This design was run with a modified .lib file in place of the original IHP SG13G2 PDK's. Gate delays, capacitances and power were changed (see the excerpt below), so these are not the results of the original IHP SG13G2. The PDK's .lef, .gds and wire RC files are unchanged.

**src/rtl/fetch_unit_if.sv**
```systemverilog
// rtl/fetch_unit_if.sv - fetch stage bus: instruction memory, hazard controls, IF/ID outputs
//
// Purpose: bundles every fetch_unit signal except clk/rst.
// Ports (master = fetch_unit side):
//   pc_out          out 32  current PC, drives instruction-memory address
//   instr_in        in  32  instruction read asynchronously at pc_out
//   stall           in  1   hold PC and IF/ID
//   flush           in  1   replace IF/ID contents with a bubble
//   redirect        in  1   taken branch or jump
//   redirect_pc     in  32  redirect target, bits [1:0] ignored
//   if_id_instr     out 32  registered instruction
//   if_id_pc4       out 32  registered PC+4 of that instruction
//   if_id_valid     out 1   IF/ID holds a real instruction
//   perf_fetch_cnt  out 32  valid instructions loaded into IF/ID
//   perf_stall_cnt  out 32  stalled cycles
interface fetch_unit_if;
    logic [31:0] pc_out;
    logic [31:0] instr_in;
    logic        stall;
    logic        flush;
    logic        redirect;
    logic [31:0] redirect_pc;
    logic [31:0] if_id_instr;
    logic [31:0] if_id_pc4;
    logic        if_id_valid;
    logic [31:0] perf_fetch_cnt;
    logic [31:0] perf_stall_cnt;

    modport master (
        output pc_out,
        input  instr_in,
        input  stall,
        input  flush,
        input  redirect,
        input  redirect_pc,
        output if_id_instr,
        output if_id_pc4,
        output if_id_valid,
        output perf_fetch_cnt,
        output perf_stall_cnt
    );

    modport slave (
        input  pc_out,
        output instr_in,
        output stall,
        output flush,
        output redirect,
        output redirect_pc,
        input  if_id_instr,
        input  if_id_pc4,
        input  if_id_valid,
        input  perf_fetch_cnt,
        input  perf_stall_cnt
    );
endinterface

```
**src/rtl/fetch_unit.sv**
```systemverilog
// rtl/fetch_unit.sv - MIPS instruction-fetch stage: PC register and IF/ID pipeline register
//
// Purpose: holds the PC, presents it to an asynchronous instruction memory,
// captures the returned instruction into IF/ID and handles stall, flush and
// branch/jump redirect.
// Parameters:
//   RESET_PC  PC value loaded on reset
// Ports:
//   clk  in  rising-edge clock
//   rst  in  synchronous reset, active-high
//   bus  fetch_unit_if.master (see rtl/fetch_unit_if.sv)
// Optional feature: define FETCH_PERF_EN to build the fetch/stall performance
// counters; otherwise both perf outputs are tied to zero.
module fetch_unit #(
    parameter logic [31:0] RESET_PC = 32'h0000_0000
) (
    input  logic         clk,
    input  logic         rst,
    fetch_unit_if.master bus
);

    logic [31:0] pc;
    logic [31:0] pc_inc;
    logic [31:0] if_id_instr_q;
    logic [31:0] if_id_pc4_q;
    logic        if_id_valid_q;
    logic        unused_ok;

    assign pc_inc = pc + 32'd4;

    assign bus.pc_out      = pc;
    assign bus.if_id_instr = if_id_instr_q;
    assign bus.if_id_pc4   = if_id_pc4_q;
    assign bus.if_id_valid = if_id_valid_q;

    // Targets are word aligned; the low bits of redirect_pc carry no meaning.
    assign unused_ok = ^bus.redirect_pc[1:0];

    // Redirect wins over stall so a taken branch is never lost to a hazard hold.
    always_ff @(posedge clk) begin
        if (rst) begin
            pc <= RESET_PC;
        end else if (bus.redirect) begin
            pc <= {bus.redirect_pc[31:2], 2'b00};
        end else if (!bus.stall) begin
            pc <= pc_inc;
        end
    end

    // A redirect drops the wrong-path instruction fetched this cycle. flush with
    // stall clears IF/ID while the PC holds, so the held word is refetched.
    always_ff @(posedge clk) begin
        if (rst || bus.flush || bus.redirect) begin
            if_id_instr_q <= 32'd0;
            if_id_pc4_q   <= 32'd0;
            if_id_valid_q <= 1'b0;
        end else if (!bus.stall) begin
            if_id_instr_q <= bus.instr_in;
            if_id_pc4_q   <= pc_inc;
            if_id_valid_q <= 1'b1;
        end
    end

`ifdef FETCH_PERF_EN
    logic [31:0] fetch_cnt;
    logic [31:0] stall_cnt;

    always_ff @(posedge clk) begin
        if (rst) begin
            fetch_cnt <= 32'd0;
            stall_cnt <= 32'd0;
        end else begin
            if (!bus.flush && !bus.redirect && !bus.stall) begin
                fetch_cnt <= fetch_cnt + 32'd1;
            end
            if (bus.stall && !bus.redirect && !bus.flush) begin
                stall_cnt <= stall_cnt + 32'd1;
            end
        end
    end

    assign bus.perf_fetch_cnt = fetch_cnt;
    assign bus.perf_stall_cnt = stall_cnt;
`else
    assign bus.perf_fetch_cnt = 32'd0;
    assign bus.perf_stall_cnt = 32'd0;
`endif

endmodule
```
**src/flat_wrapper.sv**
```systemverilog
// flat-port wrapper written by rule: the top's interface ports become plain ports
module fetch_unit_flat 
#(
    parameter logic [31:0] RESET_PC = 32'h0000_0000
)
  (clk, rst, bus_pc_out, bus_instr_in, bus_stall, bus_flush, bus_redirect, bus_redirect_pc, bus_if_id_instr, bus_if_id_pc4, bus_if_id_valid, bus_perf_fetch_cnt, bus_perf_stall_cnt);
  fetch_unit_if bus_i ();
  input  logic clk;
  input  logic rst;
  output wire logic [$bits(bus_i.pc_out)-1:0] bus_pc_out;
  input wire logic [$bits(bus_i.instr_in)-1:0] bus_instr_in;
  input wire logic [$bits(bus_i.stall)-1:0] bus_stall;
  input wire logic [$bits(bus_i.flush)-1:0] bus_flush;
  input wire logic [$bits(bus_i.redirect)-1:0] bus_redirect;
  input wire logic [$bits(bus_i.redirect_pc)-1:0] bus_redirect_pc;
  output wire logic [$bits(bus_i.if_id_instr)-1:0] bus_if_id_instr;
  output wire logic [$bits(bus_i.if_id_pc4)-1:0] bus_if_id_pc4;
  output wire logic [$bits(bus_i.if_id_valid)-1:0] bus_if_id_valid;
  output wire logic [$bits(bus_i.perf_fetch_cnt)-1:0] bus_perf_fetch_cnt;
  output wire logic [$bits(bus_i.perf_stall_cnt)-1:0] bus_perf_stall_cnt;
  assign bus_pc_out = bus_i.pc_out;
  assign bus_i.instr_in = bus_instr_in;
  assign bus_i.stall = bus_stall;
  assign bus_i.flush = bus_flush;
  assign bus_i.redirect = bus_redirect;
  assign bus_i.redirect_pc = bus_redirect_pc;
  assign bus_if_id_instr = bus_i.if_id_instr;
  assign bus_if_id_pc4 = bus_i.if_id_pc4;
  assign bus_if_id_valid = bus_i.if_id_valid;
  assign bus_perf_fetch_cnt = bus_i.perf_fetch_cnt;
  assign bus_perf_stall_cnt = bus_i.perf_stall_cnt;
  fetch_unit #(.RESET_PC(RESET_PC)) u_core (.clk(clk), .rst(rst), .bus(bus_i));
endmodule
```
**config.mk**
```make
export PLATFORM = ihp-sg13g2
export DESIGN_NAME = fetch_unit_flat
export DESIGN_NICKNAME = d
export VERILOG_FILES = /design/src/rtl/fetch_unit_if.sv /design/src/rtl/fetch_unit.sv /design/src/flat_wrapper.sv
export SDC_FILE = /design/constraint.sdc
export NUM_CORES = 1
export LEC_CHECK = 0
export ABC_CLOCK_PERIOD_IN_PS = 1800
export BUFFER_PORTS_ARGS = -buffer_cell sg13g2_buf_2
export CELL_PAD_IN_SITES_DETAIL_PLACEMENT = 1
export CELL_PAD_IN_SITES_GLOBAL_PLACEMENT = 2
export CORE_MARGIN = 30
export CORE_UTILIZATION = 30
export CTS_CLUSTER_DIAMETER = 200
export DETAILED_ROUTE_END_ITERATION = 6
export GPL_ROUTABILITY_DRIVEN = 1
export LIB_FILES = /design/modified/sg13g2_stdcell_typ_1p20V_25C.lib
export PLACE_DENSITY_LB_ADDON = 0.1
export SYNTH_ARGS = -nofsm -noshare
export SYNTH_HDL_FRONTEND = slang
export SYNTH_SLANG_ARGS = --single-unit
```
**constraint.sdc**
```tcl
create_clock -name clk -period 1.8 [get_ports clk]
set_clock_uncertainty 0.2 [all_clocks]
set_input_delay 0.18 -clock clk [delete_from_list [all_inputs] [get_ports clk]]
set_output_delay 0.18 -clock clk [all_outputs]
set_load 0.005 [all_outputs]
```
**ihp-sg13g2_excerpts/config.mk**
```make
# Some lines of ihp-sg13g2/config.mk
# A value set with ?= is a default, which the design's own settings replace.
export DONT_USE_CELLS += \
sg13g2_lgcp_1 \
sg13g2_sighold \
sg13g2_slgcp_1 \
sg13g2_dfrbp_2
export MIN_ROUTING_LAYER    ?= Metal2
export MAX_ROUTING_LAYER    ?= Metal5
```
**ihp-sg13g2_excerpts/tech.lef**
```lef
# Some lines of ihp-sg13g2/lef/sg13g2_tech.lef
LAYER Metal1
  TYPE ROUTING ;
  DIRECTION HORIZONTAL ;
  PITCH 0.42 ;
  WIDTH 0.16 ;
END Metal1
LAYER Metal2
  TYPE ROUTING ;
  DIRECTION VERTICAL ;
  PITCH 0.48 ;
  WIDTH 0.20 ;
END Metal2
LAYER Metal3
  TYPE ROUTING ;
  DIRECTION HORIZONTAL ;
  PITCH 0.42 ;
  WIDTH 0.20 ;
END Metal3
LAYER Metal4
  TYPE ROUTING ;
  DIRECTION VERTICAL ;
  PITCH 0.48 ;
  WIDTH 0.20 ;
END Metal4
LAYER Metal5
  TYPE ROUTING ;
  DIRECTION HORIZONTAL ;
  PITCH 0.42 ;
  WIDTH 0.20 ;
END Metal5
# Some lines of ihp-sg13g2/lef/sg13g2_stdcell.lef
SITE CoreSite
  CLASS CORE ;
  SIZE 0.48 BY 3.78 ;
END CoreSite
```
**ihp-sg13g2_excerpts/setRC.tcl**
```tcl
# Some lines of ihp-sg13g2/setRC.tcl
# Resistance in kohm and capacitance in pF, per um of wire. Final timing uses extracted values instead.
set_layer_rc -layer Metal2 -resistance 2.53519E-03 -capacitance 1.69121E-04
set_layer_rc -layer Metal3 -resistance 1.54329E-03 -capacitance 1.82832E-04
set_layer_rc -layer Metal4 -resistance 6.31424E-04 -capacitance 1.66454E-04
set_layer_rc -layer Metal5 -resistance 6.84051E-04 -capacitance 8.57431E-05
set_wire_rc -signal -resistance 2.07259E-03 -capacitance 1.73072E-04
set_wire_rc -clock -resistance 2.48603E-03 -capacitance 1.44812E-04
```
**ihp-sg13g2_excerpts/modified/cells.lib**
```liberty
/* modified .lib: these are not the original PDK's values */
/* An excerpt, not the whole library; the values are the modified ones that the flow read. It holds,
   for a selection of cell families, the type with the most instances after synthesis of run 1. Some
   cells of the worst setup path after layout of run 1 are included. Delay tables are given for some
   arcs of that path, cut to the rows and columns near its slews and loads. Of an arc's conditions,
   only those that set its delay on the path are kept. Further tables are examples, with their first
   few index points only. Everything else is left out. */
/* /design/modified/sg13g2_stdcell_typ_1p20V_25C.lib (modified) */
library (sg13g2_stdcell_typ_1p20V_25C) {
  delay_model : table_lookup;
  capacitive_load_unit (1,pf);
  leakage_power_unit : "1pW";
  time_unit : "1ns";
  voltage_unit : "1V";
  nom_voltage : 1.2;
  power_lut_template (POWER_7x7ds1) {
    variable_1 : input_transition_time;
    variable_2 : total_output_net_capacitance;
  }
  lu_table_template (TIMING_DELAY_7x7ds1) {
    variable_1 : input_net_transition;
    variable_2 : total_output_net_capacitance;
  }
  power_lut_template (passive_POWER_7x1ds1) {
    variable_1 : input_transition_time;
  }
  cell (sg13g2_a21oi_1) {
    area : 9.072;
    cell_leakage_power : 83.5682;
    pin (Y) {
      direction : "output";
      function : "!((A1*A2)+B1)";
      timing () {
        related_pin : "A1";
        timing_sense : negative_unate;
        timing_type : combinational;
        cell_rise (TIMING_DELAY_7x7ds1) {
          index_1 ("0.0186, 0.0966");
          index_2 ("0.001, 0.0234");
          values ( \
            "0.0614524, 0.234101", \
            "0.0951686, 0.276622" \
          );
        }
      }
      internal_power () {
        related_pin : "B1";
        rise_power (POWER_7x7ds1) {
          index_1 ("0.0186, 0.0966");
          index_2 ("0.001, 0.0234, 0.039");
          values ( \
            "0.00178587, 0.00214219, 0.00210932", \
            "0.00173854, 0.00194401, 0.00198226" \
          );
        }
      }
    }
    pin (A1) {
      direction : "input";
      capacitance : 0.0029235;
      rise_capacitance : 0.00289634;
      fall_capacitance : 0.00295066;
    }
    pin (A2) {
      direction : "input";
      capacitance : 0.00295801;
      rise_capacitance : 0.00300295;
      fall_capacitance : 0.00291307;
    }
    pin (B1) {
      direction : "input";
      capacitance : 0.00279194;
      rise_capacitance : 0.00286034;
      fall_capacitance : 0.00272356;
    }
  }
  cell (sg13g2_and2_1) {
    area : 9.072;
    cell_leakage_power : 66.0528;
    pin (X) {
      direction : "output";
      function : "(A*B)";
      timing () {
        related_pin : "A";
        timing_sense : positive_unate;
        timing_type : combinational;
        cell_rise (TIMING_DELAY_7x7ds1) {
          index_1 ("0.0186, 0.0966, 0.174");
          index_2 ("0.001, 0.0234, 0.039");
          values ( \
            "0.0676235, 0.137784, 0.182361", \
            "0.100457, 0.17161, 0.216109", \
            "0.122003, 0.193999, 0.238729" \
          );
        }
      }
    }
    pin (A) {
      direction : "input";
      capacitance : 0.00266969;
      rise_capacitance : 0.00267159;
      fall_capacitance : 0.00266778;
    }
    pin (B) {
      direction : "input";
      capacitance : 0.00266293;
      rise_capacitance : 0.00271897;
      fall_capacitance : 0.00260688;
    }
  }
  cell (sg13g2_buf_1) {
    area : 7.2576;
    cell_leakage_power : 60.6744;
    pin (X) {
      direction : "output";
      function : "A";
      internal_power () {
        related_pin : "A";
        rise_power (POWER_7x7ds1) {
          index_1 ("0.0186, 0.0966, 0.174");
          index_2 ("0.001, 0.0234");
          values ( \
            "0.00422867, 0.00453207", \
            "0.00402786, 0.00427654", \
            "0.00405597, 0.0042384" \
          );
        }
      }
    }
    pin (A) {
      direction : "input";
      capacitance : 0.00307821;
      rise_capacitance : 0.00311811;
      fall_capacitance : 0.00303831;
    }
  }
  cell (sg13g2_buf_4) {
    area : 14.5152;
    pin (X) {
      direction : "output";
      function : "A";
      timing () {
        related_pin : "A";
        timing_sense : positive_unate;
        timing_type : combinational;
        cell_fall (TIMING_DELAY_7x7ds1) {
          index_1 ("0.0186, 0.0966, 0.174, 0.3294");
          index_2 ("0.001, 0.0936");
          values ( \
            "0.0493312, 0.10005", \
            "0.0788776, 0.130393", \
            "0.0983747, 0.151539", \
            "0.126119, 0.183109" \
          );
        }
      }
    }
    pin (A) {
      direction : "input";
      capacitance : 0.00503492;
      rise_capacitance : 0.00524851;
      fall_capacitance : 0.00482135;
    }
  }
  cell (sg13g2_dfrbpq_1) {
    area : 48.9888;
    cell_leakage_power : 234.837;
    pin (Q) {
      direction : "output";
      function : "IQ";
      timing () {
        related_pin : "CLK";
        timing_sense : non_unate;
        timing_type : rising_edge;
        cell_rise (TIMING_DELAY_7x7ds1) {
          index_1 ("0.0186, 0.0966");
          index_2 ("0.001, 0.0234, 0.039");
          values ( \
            "0.228216, 0.323472, 0.386713", \
            "0.283069, 0.379165, 0.442576" \
          );
        }
      }
    }
    pin (CLK) {
      direction : "input";
      capacitance : 0.00365598;
      rise_capacitance : 0.00391954;
      fall_capacitance : 0.00334848;
      internal_power () {
        rise_power (passive_POWER_7x1ds1) {
          index_1 ("0.0186, 0.0966, 0.174");
          values ( \
            "0.00762229, 0.00735574, 0.00737396" \
          );
        }
      }
    }
    pin (D) {
      direction : "input";
      capacitance : 0.0018739;
      rise_capacitance : 0.00186058;
      fall_capacitance : 0.00188723;
    }
    pin (RESET_B) {
      direction : "input";
      capacitance : 0.00671439;
      rise_capacitance : 0.0067275;
      fall_capacitance : 0.00670346;
    }
    ff (IQ,IQN) {
      clear : "RESET_B'";
      clocked_on : "CLK";
      next_state : "D";
    }
  }
  cell (sg13g2_inv_1) {
    area : 5.4432;
    cell_leakage_power : 27.0914;
    pin (Y) {
      direction : "output";
      function : "!(A)";
      timing () {
        related_pin : "A";
        timing_sense : negative_unate;
        timing_type : combinational;
        cell_rise (TIMING_DELAY_7x7ds1) {
          index_1 ("0.0186, 0.0966, 0.174");
          index_2 ("0.001, 0.0234");
          values ( \
            "0.0164518, 0.0679175", \
            "0.0318667, 0.101903", \
            "0.0395674, 0.128824" \
          );
        }
      }
    }
    pin (A) {
      direction : "input";
      capacitance : 0.00355564;
      rise_capacitance : 0.00361981;
      fall_capacitance : 0.00349148;
    }
  }
  cell (sg13g2_mux2_1) {
    area : 18.144;
    cell_leakage_power : 192.144;
    pin (X) {
      direction : "output";
      function : "(!S*A0)+(S*A1)";
      timing () {
        related_pin : "S";
        timing_sense : negative_unate;
        timing_type : combinational;
        when : "(A0 * !A1)";
        cell_fall (TIMING_DELAY_7x7ds1) {
          index_1 ("0.174, 0.3294, 0.6408");
          index_2 ("0.001, 0.0234");
          values ( \
            "0.216458, 0.290251", \
            "0.250636, 0.324535", \
            "0.300627, 0.374553" \
          );
        }
      }
    }
    pin (A0) {
      direction : "input";
      capacitance : 0.0040318;
      rise_capacitance : 0.00409336;
      fall_capacitance : 0.00397022;
    }
    pin (A1) {
      direction : "input";
      capacitance : 0.00418268;
      rise_capacitance : 0.00424401;
      fall_capacitance : 0.00412136;
    }
    pin (S) {
      direction : "input";
      capacitance : 0.00732295;
      rise_capacitance : 0.00739006;
      fall_capacitance : 0.00725584;
    }
  }
  cell (sg13g2_nand2_1) {
    area : 7.2576;
    cell_leakage_power : 34.1232;
    pin (Y) {
      direction : "output";
      function : "!(A*B)";
    }
    pin (A) {
      direction : "input";
      capacitance : 0.00352083;
      rise_capacitance : 0.00357172;
      fall_capacitance : 0.00346995;
    }
    pin (B) {
      direction : "input";
      capacitance : 0.00363331;
      rise_capacitance : 0.00377716;
      fall_capacitance : 0.00348944;
    }
  }
  cell (sg13g2_nand4_1) {
    area : 10.8864;
    pin (Y) {
      direction : "output";
      function : "!(A*B*C*D)";
      timing () {
        related_pin : "D";
        timing_sense : negative_unate;
        timing_type : combinational;
        cell_fall (TIMING_DELAY_7x7ds1) {
          index_1 ("0.0186, 0.0966, 0.174");
          index_2 ("0.001, 0.0234");
          values ( \
            "0.0804676, 0.253063", \
            "0.10553, 0.281285", \
            "0.122705, 0.304033" \
          );
        }
      }
    }
    pin (A) {
      direction : "input";
      capacitance : 0.00350266;
      rise_capacitance : 0.00354101;
      fall_capacitance : 0.00346429;
    }
    pin (B) {
      direction : "input";
      capacitance : 0.00367261;
      rise_capacitance : 0.00379052;
      fall_capacitance : 0.0035547;
    }
    pin (C) {
      direction : "input";
      capacitance : 0.00369547;
      rise_capacitance : 0.00382887;
      fall_capacitance : 0.00356206;
    }
    pin (D) {
      direction : "input";
      capacitance : 0.00365919;
      rise_capacitance : 0.00380795;
      fall_capacitance : 0.00351045;
    }
  }
  cell (sg13g2_nor2_1) {
    area : 7.2576;
    cell_leakage_power : 57.2172;
    pin (Y) {
      direction : "output";
      function : "!(A+B)";
      timing () {
        related_pin : "A";
        timing_sense : negative_unate;
        timing_type : combinational;
        cell_rise (TIMING_DELAY_7x7ds1) {
          index_1 ("0.0186, 0.0966");
          index_2 ("0.001, 0.0234, 0.039");
          values ( \
            "0.0339778, 0.140063, 0.212784", \
            "0.0531446, 0.165272, 0.238238" \
          );
        }
      }
    }
    pin (A) {
      direction : "input";
      capacitance : 0.00374004;
      rise_capacitance : 0.00370498;
      fall_capacitance : 0.00377509;
    }
    pin (B) {
      direction : "input";
      capacitance : 0.00359044;
      rise_capacitance : 0.00368111;
      fall_capacitance : 0.00349977;
    }
  }
  cell (sg13g2_nor4_1) {
    area : 10.8864;
    pin (Y) {
      direction : "output";
      function : "!(A+B+C+D)";
      timing () {
        related_pin : "A";
        timing_sense : negative_unate;
        timing_type : combinational;
        cell_rise (TIMING_DELAY_7x7ds1) {
          index_1 ("0.0186, 0.0966");
          index_2 ("0.001, 0.0234");
          values ( \
            "0.0938547, 0.309908", \
            "0.11434, 0.331025" \
          );
        }
      }
    }
    pin (A) {
      direction : "input";
      capacitance : 0.0036737;
      rise_capacitance : 0.00363145;
      fall_capacitance : 0.00371594;
    }
    pin (B) {
      direction : "input";
      capacitance : 0.00369369;
      rise_capacitance : 0.00368246;
      fall_capacitance : 0.00370491;
    }
    pin (C) {
      direction : "input";
      capacitance : 0.00365597;
      rise_capacitance : 0.00367299;
      fall_capacitance : 0.00363893;
    }
    pin (D) {
      direction : "input";
      capacitance : 0.00348409;
      rise_capacitance : 0.00359709;
      fall_capacitance : 0.0033711;
    }
  }
  cell (sg13g2_o21ai_1) {
    area : 9.072;
    cell_leakage_power : 55.7216;
    pin (Y) {
      direction : "output";
      function : "!((A1+A2)*B1)";
      timing () {
        related_pin : "A1";
        timing_sense : negative_unate;
        timing_type : combinational;
        cell_rise (TIMING_DELAY_7x7ds1) {
          index_1 ("0.0186, 0.0966, 0.174");
          index_2 ("0.001, 0.0234");
          values ( \
            "0.0929097, 0.310842", \
            "0.132534, 0.355884", \
            "0.158299, 0.394433" \
          );
        }
      }
    }
    pin (A1) {
      direction : "input";
      capacitance : 0.00475389;
      rise_capacitance : 0.00488449;
      fall_capacitance : 0.00462328;
    }
    pin (A2) {
      direction : "input";
      capacitance : 0.00471025;
      rise_capacitance : 0.00497383;
      fall_capacitance : 0.00444666;
    }
    pin (B1) {
      direction : "input";
      capacitance : 0.00452558;
      rise_capacitance : 0.00465246;
      fall_capacitance : 0.00439869;
    }
  }
  cell (sg13g2_or3_1) {
    area : 12.7008;
    cell_leakage_power : 63.4;
    pin (X) {
      direction : "output";
      function : "(A+B+C)";
    }
    pin (A) {
      direction : "input";
      capacitance : 0.00339844;
      rise_capacitance : 0.0034123;
      fall_capacitance : 0.00338459;
    }
    pin (B) {
      direction : "input";
      capacitance : 0.0033112;
      rise_capacitance : 0.00335934;
      fall_capacitance : 0.00326305;
    }
    pin (C) {
      direction : "input";
      capacitance : 0.00314803;
      rise_capacitance : 0.0032742;
      fall_capacitance : 0.00302188;
    }
  }
  cell (sg13g2_or4_1) {
    area : 14.5152;
    pin (X) {
      direction : "output";
      function : "(A+B+C+D)";
      timing () {
        related_pin : "D";
        timing_sense : positive_unate;
        timing_type : combinational;
        cell_fall (TIMING_DELAY_7x7ds1) {
          index_1 ("0.0966, 0.174");
          index_2 ("0.001, 0.0234, 0.039");
          values ( \
            "0.173239, 0.263798, 0.306975", \
            "0.19817, 0.289144, 0.332638" \
          );
        }
      }
    }
    pin (A) {
      direction : "input";
      capacitance : 0.00339008;
      rise_capacitance : 0.00340734;
      fall_capacitance : 0.00337283;
    }
    pin (B) {
      direction : "input";
      capacitance : 0.00327127;
      rise_capacitance : 0.00331725;
      fall_capacitance : 0.0032253;
    }
    pin (C) {
      direction : "input";
      capacitance : 0.00322835;
      rise_capacitance : 0.00329513;
      fall_capacitance : 0.00316158;
    }
    pin (D) {
      direction : "input";
      capacitance : 0.0031208;
      rise_capacitance : 0.00325741;
      fall_capacitance : 0.00298419;
    }
  }
  cell (sg13g2_tiehi) {
    area : 7.2576;
    cell_leakage_power : 21.4845;
    pin (L_HI) {
      direction : "output";
      function : "1";
    }
  }
  cell (sg13g2_xnor2_1) {
    area : 14.5152;
    cell_leakage_power : 93.4882;
    pin (Y) {
      direction : "output";
      function : "!(A^B)";
      timing () {
        related_pin : "A";
        timing_sense : non_unate;
        timing_type : combinational;
        cell_rise (TIMING_DELAY_7x7ds1) {
          index_1 ("0.0186, 0.0966, 0.174");
          index_2 ("0.001, 0.0234, 0.039");
          values ( \
            "0.0451488, 0.154724, 0.229368", \
            "0.0680084, 0.181424, 0.25637", \
            "0.0822092, 0.204485, 0.280078" \
          );
        }
      }
    }
    pin (A) {
      direction : "input";
      capacitance : 0.00612775;
      rise_capacitance : 0.00616393;
      fall_capacitance : 0.00609157;
    }
    pin (B) {
      direction : "input";
      capacitance : 0.00554626;
      rise_capacitance : 0.00556947;
      fall_capacitance : 0.00552304;
    }
  }
}
```
# results with the modified .lib
Word-level counts from Yosys, hierarchy flattened
Index checks and enable logic that the tools add are counted.
{ "classes": {"addsub": 1, "n_eq_ne": 1, "n_mux": 2, "reduce_logical": 3} }
{ "op_table": {"columns": ["op", "n"], "rows": [
  ["$mux 32", 2],
  ["$add 32x3->32 const B", 1],
  ["$logic_or 1x1->1", 2],
  ["$ne 2x1->1 const B", 1],
  ["$reduce_or 2->1", 1]
]} }
{ "word_totals": {"ff_bits": 97, "inputBits": 69, "out_inout_bits": 161, "word_cells": 12} }

Depth between registers and ports, before layout
Gate-level depths: netlist of run 1.
{ "depth": {"depth_word": 3, "ltp_mapped": 8, "ltp_nobuf": 5} }

Least setup slack after synthesis of run 1
OpenSTA, ideal clock, no wires.
{ "synth_path": {"kind": "register to register", "startpoint": "register u_core.pc[3] (netlist: u_core.bus.pc_out[3])", "endpoint": "register u_core.if_id_pc4_q[29] (netlist: u_core.bus.if_id_pc4[29])", "setup_time_ns": 0.177, "arrival_time_ns": 1.302, "required_ns": 1.423, "setup_slack_ns": 0.120, "path_stages_with_launch": 8, "n_path_buf": 2, "synth_period_minus_slack_ns": 1.680, "cell_sequence": "dfrbpq_1 nand3_1 buf_2 or4_1 buf_4 or4_1 mux2_1 nor2_1"} }
{ "synth_via": {"elab_chain_cells": 1} }
{ "synth_rtl": {"columns": ["item", "line_no", "rtl"], "rows": [
  ["start: declaration", "fetch_unit.sv:22", "logic [31:0] pc;"],
  ["start signal: assignment", "fetch_unit.sv:44", "pc <= {bus.redirect_pc[31:2], 2'b00};"],
  ["start signal: assignment", "fetch_unit.sv:46", "pc <= pc_inc;"],
  ["$add 32x3->32", "fetch_unit.sv:29", "assign pc_inc = pc + 32'd4;"],
  ["end signal: assignment", "fetch_unit.sv:59", "if_id_pc4_q <= pc_inc;"],
  ["end: declaration", "fetch_unit.sv:25", "logic [31:0] if_id_pc4_q;"]
]} }
No other way between the ends.
A chain may end at the register's enable or synchronous reset.

Worst setup path after layout of run 1
{ "layout_path": {"startpoint": "register u_core.pc[12] (netlist: u_core.bus.pc_out[12])", "endpoint": "register u_core.pc[27] (netlist: u_core.bus.pc_out[27])"} }
{ "layout_via": {"elab_chain_cells": 3} }
{ "layout_rtl": {"columns": ["item", "line_no", "rtl"], "rows": [
  ["$add 32x3->32", "fetch_unit.sv:29", null],
  ["$mux 32", "fetch_unit.sv:45", "end else if (!bus.stall) begin"],
  ["$mux 32", "fetch_unit.sv:43", "end else if (bus.redirect) begin"]
]} }
No other way between the ends. The select of a mux whose other input is x is not followed.

Use of the excerpt's cells after synthesis of run 1
{ "synth_cells_by_type": {"columns": ["cell_type", "n", "total_area_um2"], "rows": [
  ["buf_1", 105, 762.0],
  ["nand2_1", 100, 725.8],
  ["dfrbpq_1", 93, 4556.0],
  ["a21oi_1", 83, 753.0],
  ["o21ai_1", 45, 408.2],
  ["nor2_1", 38, 275.8],
  ["xnor2_1", 35, 508.0],
  ["inv_1", 14, 76.2],
  ["nor4_1", 13, 141.5],
  ["and2_1", 9, 81.6],
  ["nand4_1", 8, 87.1],
  ["or3_1", 4, 50.8],
  ["mux2_1", 3, 54.4],
  ["buf_4", 3, 43.5],
  ["or4_1", 2, 29.0],
  ["tiehi", 1, 7.3],
  ["other types (15)", 72, 852.8],
  ["all cells", 628, 9413.1]
]} }

Slew, load and delay along the final worst setup path of run 1
Loads are pin plus wire capacitance. Wire resistance can move a delay away from a plain table lookup.
{ "layout_path_start": {"kind": "register to register", "launch_clk_at_ns": 0.2632} }
{ "layout_path_arcs": {"columns": ["cell_type", "pins", "edge_in_out", "input_wire_delay_ns", "input_transition_ns", "output_load_pF", "cell_delay_ns"], "rows": [
  ["dfrbpq_1", "CLK to Q", "rise to rise", 0.0000, 0.0240, 0.0089, 0.2658],
  ["nand4_1", "D to Y", "rise to fall", 0.0000, 0.0672, 0.0107, 0.1713],
  ["or4_1", "D to X", "fall to fall", 0.0002, 0.1462, 0.0224, 0.2755],
  ["buf_4", "A to X", "fall to fall", 0.0005, 0.1142, 0.0517, 0.1112],
  ["nor4_1", "A to Y", "fall to rise", 0.0007, 0.0435, 0.0122, 0.2085],
  ["mux2_1", "S to X", "rise to fall", 0.0002, 0.2090, 0.0059, 0.2403],
  ["nor2_1", "A to Y", "fall to rise", 0.0000, 0.0472, 0.0024, 0.0478]
]} }
{ "layout_capture": {"arrival_time_ns": 1.5850, "required_ns": 1.6892, "setup_slack_ns": 0.1042} }

# results with the modified .lib
==> results of run 1 <==
==> stage by stage <==
| stage | instances | hold slack [ps] | worst slack (ps) | utilization [%] |
|---|---|---|---|---|
| after floorplan | 787 | 96.5 | 120 | - |
| after global placement | 924 | 185 | 36.3 | 38.5 |
| after detailed placement | 924 | 196 | 35.7 | 38.5 |
| after CTS | 1005 | 17.1 | 15.7 | 44.3 |
| after global routing | 1011 | 34.6 | 8.42 | 44.5 |
| final | 1011 | 26.2 | 104 | 44.5 |
==> Yosys cell counts (all sizes together) <==
| library cell | instances | area, µm² |
|---|---|---|
| a21oi | 83 | 753 |
| a221oi | 4 | 58.1 |
| and2 | 9 | 81.6 |
| and3 | 2 | 25.4 |
| and4 | 2 | 29.0 |
| buf | 114 | 860 |
| dfrbpq | 93 | 4560 |
| inv | 14 | 76.2 |
| mux2 | 3 | 54.4 |
| nand2 | 101 | 737 |
| nand2b | 4 | 36.3 |
| nand3 | 14 | 127 |
| nand3b | 2 | 25.4 |
| nand4 | 8 | 87.1 |
| nor2 | 38 | 276 |
| nor2b | 4 | 36.3 |
| nor3 | 15 | 151 |
| nor4 | 20 | 294 |
| o21ai | 45 | 408 |
| or2 | 1 | 9.07 |
| or3 | 4 | 50.8 |
| or4 | 2 | 29.0 |
| tiehi | 1 | 7.26 |
| tielo | 1 | 7.26 |
| xnor2 | 35 | 508 |
| xor2 | 9 | 131 |
==> layout by cell type, fill, tap and decap left out, drive strengths merged <==
cell type | netlist | routed
buf | 114 | 277
nand2 | 101 | 101
dfrbpq | 93 | 93
tiehi | 1 | 93
a21oi | 83 | 83
tielo | 1 | 68
dlygate4sd3 | 0 | 61
o21ai | 45 | 45
nor2 | 38 | 38
xnor2 | 35 | 35
nor4 | 20 | 20
nor3 | 15 | 15
inv | 14 | 14
nand3 | 14 | 14
and2 | 9 | 9
xor2 | 9 | 9
nand4 | 8 | 8
nand2b | 4 | 4
nor2b | 4 | 4
a221oi | 4 | 4
or3 | 4 | 4
mux2 | 3 | 3
or4 | 2 | 2
and3 | 2 | 2
nand3b | 2 | 2
and4 | 2 | 2
or2 | 1 | 1
==> cell type report <==
class | count | area share (%)
multi-input cells | 405 | 28.6
tie cells | 161 | 8.55
clock buffers | 20 | 5.69
repair buffers | 318 | 23.2
flip-flops and latches | 93 | 33.4
inverters | 14 | 0.558
==> report_power, final <==
group          internal, mW  switching, mW
registers              1.99         0.0339
logic                 0.164          0.290
clock network          1.01          0.805
total                  3.16           1.13
==> worst max-delay path by stage <==
stage | start | endpoint | slack (ps) | cells past startpoint
after floorplan | u_core.bus.pc_out[3] | u_core.bus.if_id_pc4[29] | 120 | 7
after global placement | u_core.bus.pc_out[12] | u_core.bus.pc_out[27] | 40 | 6
after detailed placement | u_core.bus.pc_out[12] | u_core.bus.pc_out[27] | 40 | 6
after CTS | u_core.bus.pc_out[12] | u_core.bus.pc_out[27] | 20 | 6
after global routing | u_core.bus.pc_out[12] | u_core.bus.pc_out[27] | 8 | 6
final | u_core.bus.pc_out[12] | u_core.bus.pc_out[27] | 100 | 6
==> per-layer routing <==
metal   wire length, µm  global-route usage (%)  part of all wire (%)
Metal5                0                       0                     0
Metal2            15800                    16.7                    52
Metal4              176                       0                  0.58
Metal3            14300                    11.9                    47
==> registers in the layout, indices dropped and copies added (netlist names) <==
register / cells
u_core.bus.pc_out: 30
u_core.bus.if_id_pc4: 30
u_core.bus.if_id_instr: 32
u_core.bus.if_id_valid: 1
==> worst max-delay path, cell delays in order (launching register included) <==
cell	delay (ps)
dfrbpq_1	270
nand4_1	170
or4_1	280
buf_4	110
nor4_1	210
mux2_1	240
nor2_1	50
==> cell families after synthesis <==
family,Yosys count
XOR/XNOR,44
flip-flops,93
buffers and inverters,128
AND/OR/NAND/NOR,226
AO/OA/AOI/OAI,132
multiplexers,3
other,2
==> timing repair <==
item	in CTS	in global routing
endpoints found under the hold margin	61	0
hold buffers	61	0
resized for setup	0	1
setup endpoints to repair	0	20
setup buffers	0	6
==> flow_summary.toml, run 1 <==
[outcome]
outcome = "finished, violations left"
violations = "fanout limit"

[floorplanning]
fp-row-count = 46
start_util_pct = 30.6
core_um2 = 30700
die_w_um = 237
n_tap_cell = 0
ios = 230
die-area_um2 = 56200
die_h_um = 237

[clocking]
path_clk_slew_ps = 20
clockBufferDepth = 2
clk_root_buffer_cell = "buf_8"
clock_sinks = 93
insertion_delay_ps = 270
tritoncts = "done"
cts_htree_levels = 4
cts_buffers = 17

[logic_synthesis]
synth-seq-area-share_pct = 48.4
synth_comb_area_leader = "simple AND/OR/NAND/NOR gates"
synth_cells = 628
synth_mux_area_share_pct = 0.578
avgSynthCellArea_um2 = 15.0
synthXorXnorAreaFrac_pct = 6.78
synthSimpleGateAreaFrac_pct = 21.2
synthesis.area_um2 = 9410
yosys_warnings = 1
synth-compound-area-share_pct = 13.0
yosysUniqueCellTypes = 31
ys_seq_elements = 93

[final_layout]
multi_input_area_um2 = 3910
register_area_um2 = 4560
drive_gt1_share_pct = 19.5
n_fill_cell = 2210
final_area_um2 = 13700
area_growth_pct = 45.1
n_antenna_cell = 0
nets = 1079

[global_route]
track_usage_pct = 7.03
antenna_found_initial = 0
grt_overflow = 0
grt_max_degree = 17
grt_pass1_vias = 5615
grt_pass1_wl_um = 42900

[timing]
fanout_violations = 1
slew_viol_final = 0
tns_ps = 0
hold_viol = 0
finalCriticalPeriod_ps = 1700
tightestPinTransition_ps = 273
max_freq_mhz = 590
setup_violations = 0
fin_crit_sh_pct = 94.2
slew_headroom_pct = 89.1
grt_setup_unrepaired = "no"

[routing]
ant_nets = 0
drtIter0Drc = 165
dr.pass1.iters = 4
num_vias = 5030
routed_wl_um = 30200
wire_per_inst_um = 29.9
routed_via_density = 4.98
post-route-drc-count = 0

[setup_path]
worstReg2RegStart = "u_core.bus.pc_out[12]"
r2r_slack_ps = 100
worstPathMaxFanout = 8
start_kind = "flop"
r2r-end = "u_core.bus.pc_out[27]"
rr_worst_depth = 6
cp.required_ps = 1690
endpoint_kind = "flop"
critPathKind = "reg -> reg"
arrival_ps = 1590

[place]
hpwl_um = 25300
gp_congestion = 0.590
place_area_um2 = 11800
numPortBuffers = 159

[worst_hold_path]
hold_start = "rst"
whs_path_depth = 3
holdPathEnd = "u_core.bus.pc_out[21]"
hold_class = "in -> reg"

[flow_run]
cap_violations = 0

[pwr]
p_total_mw = 4.29
p_leak_nw = 417
powerDensity_nw_per_um2 = 314
irDropWorstVdd_uv = 4280
Power figures use the tool's default switching activity.
==> inputs of run 2 (changes only) <==
--- a/config.mk
+++ b/config.mk
@@ -6,7 +6,7 @@
 export NUM_CORES = 1
 export LEC_CHECK = 0
 export ABC_CLOCK_PERIOD_IN_PS = 1800
-export BUFFER_PORTS_ARGS = -buffer_cell sg13g2_buf_2
+export BUFFER_PORTS_ARGS = -buffer_cell sg13g2_buf_4
 export CELL_PAD_IN_SITES_DETAIL_PLACEMENT = 1
 export CELL_PAD_IN_SITES_GLOBAL_PLACEMENT = 2
 export CORE_MARGIN = 30
# results with the modified .lib
==> run 2 against run 1 <==
The run still ends with fanout limit unresolved. Utilization is 2.9 points higher. First-iteration DRC count is 7.9% higher. Worst setup slack better by 12 ps. Via count is 0.36% lower. Sequential share of layout area is 2.0 points lower. Clock-buffer cell count stayed put. Combinational power is 11% higher. Total power is 1.2% higher. Flip-flop and latch count stayed put. Global-route usage is 0.071 points higher.
==> flow_summary.toml, run 2 (synthesized netlist as in run 1, its figures left out) <==
[setup_path]
rr_worst_depth = 9
critPathKind = "reg -> reg"
cp.required_ps = 1660
worstReg2RegStart = "u_core.bus.pc_out[9]"
r2r-end = "u_core.bus.pc_out[15]"
arrival_ps = 1540
r2r_slack_ps = 120
start_kind = "flop"
endpoint_kind = "flop"
worstPathMaxFanout = 8

[worst_hold_path]
hold_class = "in -> reg"
whs_path_depth = 3
hold_start = "bus_redirect_pc[31]"
holdPathEnd = "u_core.bus.pc_out[31]"

[global_route]
grt_pass1_wl_um = 43400
antenna_found_initial = 0
grt_pass1_vias = 5677
grt_overflow = 0
grt_max_degree = 17
track_usage_pct = 7.10

[routing]
routed_via_density = 4.97
routed_wl_um = 30400
post-route-drc-count = 0
dr.pass1.iters = 4
wire_per_inst_um = 30.1
num_vias = 5012
drtIter0Drc = 178
ant_nets = 0

[timing]
fin_crit_sh_pct = 93.5
max_freq_mhz = 594
tns_ps = 0
slew_viol_final = 0
hold_viol = 0
hold_ws_ps = 7.60
tightestPinTransition_ps = 309
setup_violations = 0
slew_headroom_pct = 87.7
setup_ws_ps = 116
finalCriticalPeriod_ps = 1680
fanout_violations = 1

[place]
gp_congestion = 0.588
place_area_um2 = 12700
placedCellCount = 922
preCtsSetupSlack_ps = 34.5
hpwl_um = 25700
numPortBuffers = 159

[clocking]
insertion_delay_ps = 270
clockBufferDepth = 2
path_clk_slew_ps = 20
clock_sinks = 93
clk_root_buffer_cell = "buf_8"
cts_buffers = 17
cts_htree_levels = 4
tritoncts = "done"

[final_layout]
n_antenna_cell = 0
final_cell_mix = "buf_4, nand2_1, tiehi"
final_area_um2 = 14600
drive_gt1_share_pct = 20.1
utilization_pct = 47.4
stdcell_count = 1009
layout_commonest_cell = "buf_4"
nets = 1077
largest_reg_flops = 32
area_growth_pct = 54.6

[floorplanning]
n_tap_cell = 0
die_h_um = 237
die_w_um = 237
start_util_pct = 30.6
ios = 230
die-area_um2 = 56200
fp-row-count = 46
core_um2 = 30700

[pwr]
irDropWorstVdd_uv = 13600
switching_share_pct = 26.2
power_switching_mw = 1.14
powerDensity_nw_per_um2 = 298
pwr-share-clk_pct = 41.8
p_total_mw = 4.34
seqPwrFrac_pct = 46.6
p_leak_nw = 413
combPwrFrac_pct = 11.6
internal-power_mw = 3.20

[outcome]
outcome = "finished, violations left"
violations = "fanout limit"

[flow_run]
cap_violations = 0
-- run 2: cell count changes in the layout (fill, tap and decap cells not counted), sizes merged --
cell         change
buf              -3
dlygate4sd3      +1
-- run 2: critical path, cell delays in order, from the launching register on --
cell and delay, ps:
dfrbpq_1 280, nand4_1 120, buf_1 90, or4_2 210, buf_4 90, buf_4 80, buf_2 90, nor3_1 110
xnor2_1 80, a21oi_1 120
-- run 2: cell type report --
cell class                      instances  area, µm²
Sequential cell                        93       4560
Inverter                               14       76.2
Timing Repair Buffer                  316       4060
Fill cell                            2131      16200
Tie cell                              161       1170
Clock buffer                           20        777
Multi-Input combinational cell        405       3910
-- run 2: worst max-delay path by stage --
stage                          start                        to  slack (ps)
6_report        u_core.bus.pc_out[9]     u_core.bus.pc_out[15]         120
5_1_grt         u_core.bus.pc_out[3]     u_core.bus.pc_out[19]          -3
4_1_cts        u_core.bus.pc_out[11]     u_core.bus.pc_out[15]          20
3_5_place_dp   u_core.bus.pc_out[11]     u_core.bus.pc_out[15]          30
3_3_place_gp   u_core.bus.pc_out[12]  u_core.bus.if_id_pc4[26]          50
2_1_floorplan   u_core.bus.pc_out[3]  u_core.bus.if_id_pc4[29]         120
-- run 2: timing repair --
action,4_1_cts,5_1_grt
hold endpoints to repair,60,0
setup endpoints to repair,0,23
setup buffers,0,5
resized for setup,0,3
hold buffers,62,0
-- run 2: layer usage --
metal / up-vias / wire (µm) / GRT usage, %
Metal4: 0 / 136 / 0
Metal2: 2272 / 15700 / 16.6
Metal3: 27 / 14600 / 12.2
Metal1: 2713 / - / -
Metal5: - / 0 / 0
-- run 2: power by group through the flow --
stage	Sequential [mW]	Clock, mW	Combinational, mW
finish	2.02	1.81	0.504
global route	2.03	1.92	0.569
CTS	2.02	1.85	0.497
detailed placement	2.04	0	0.423
global placement	2.04	0	0.415
floorplan	2.05	0	0.203
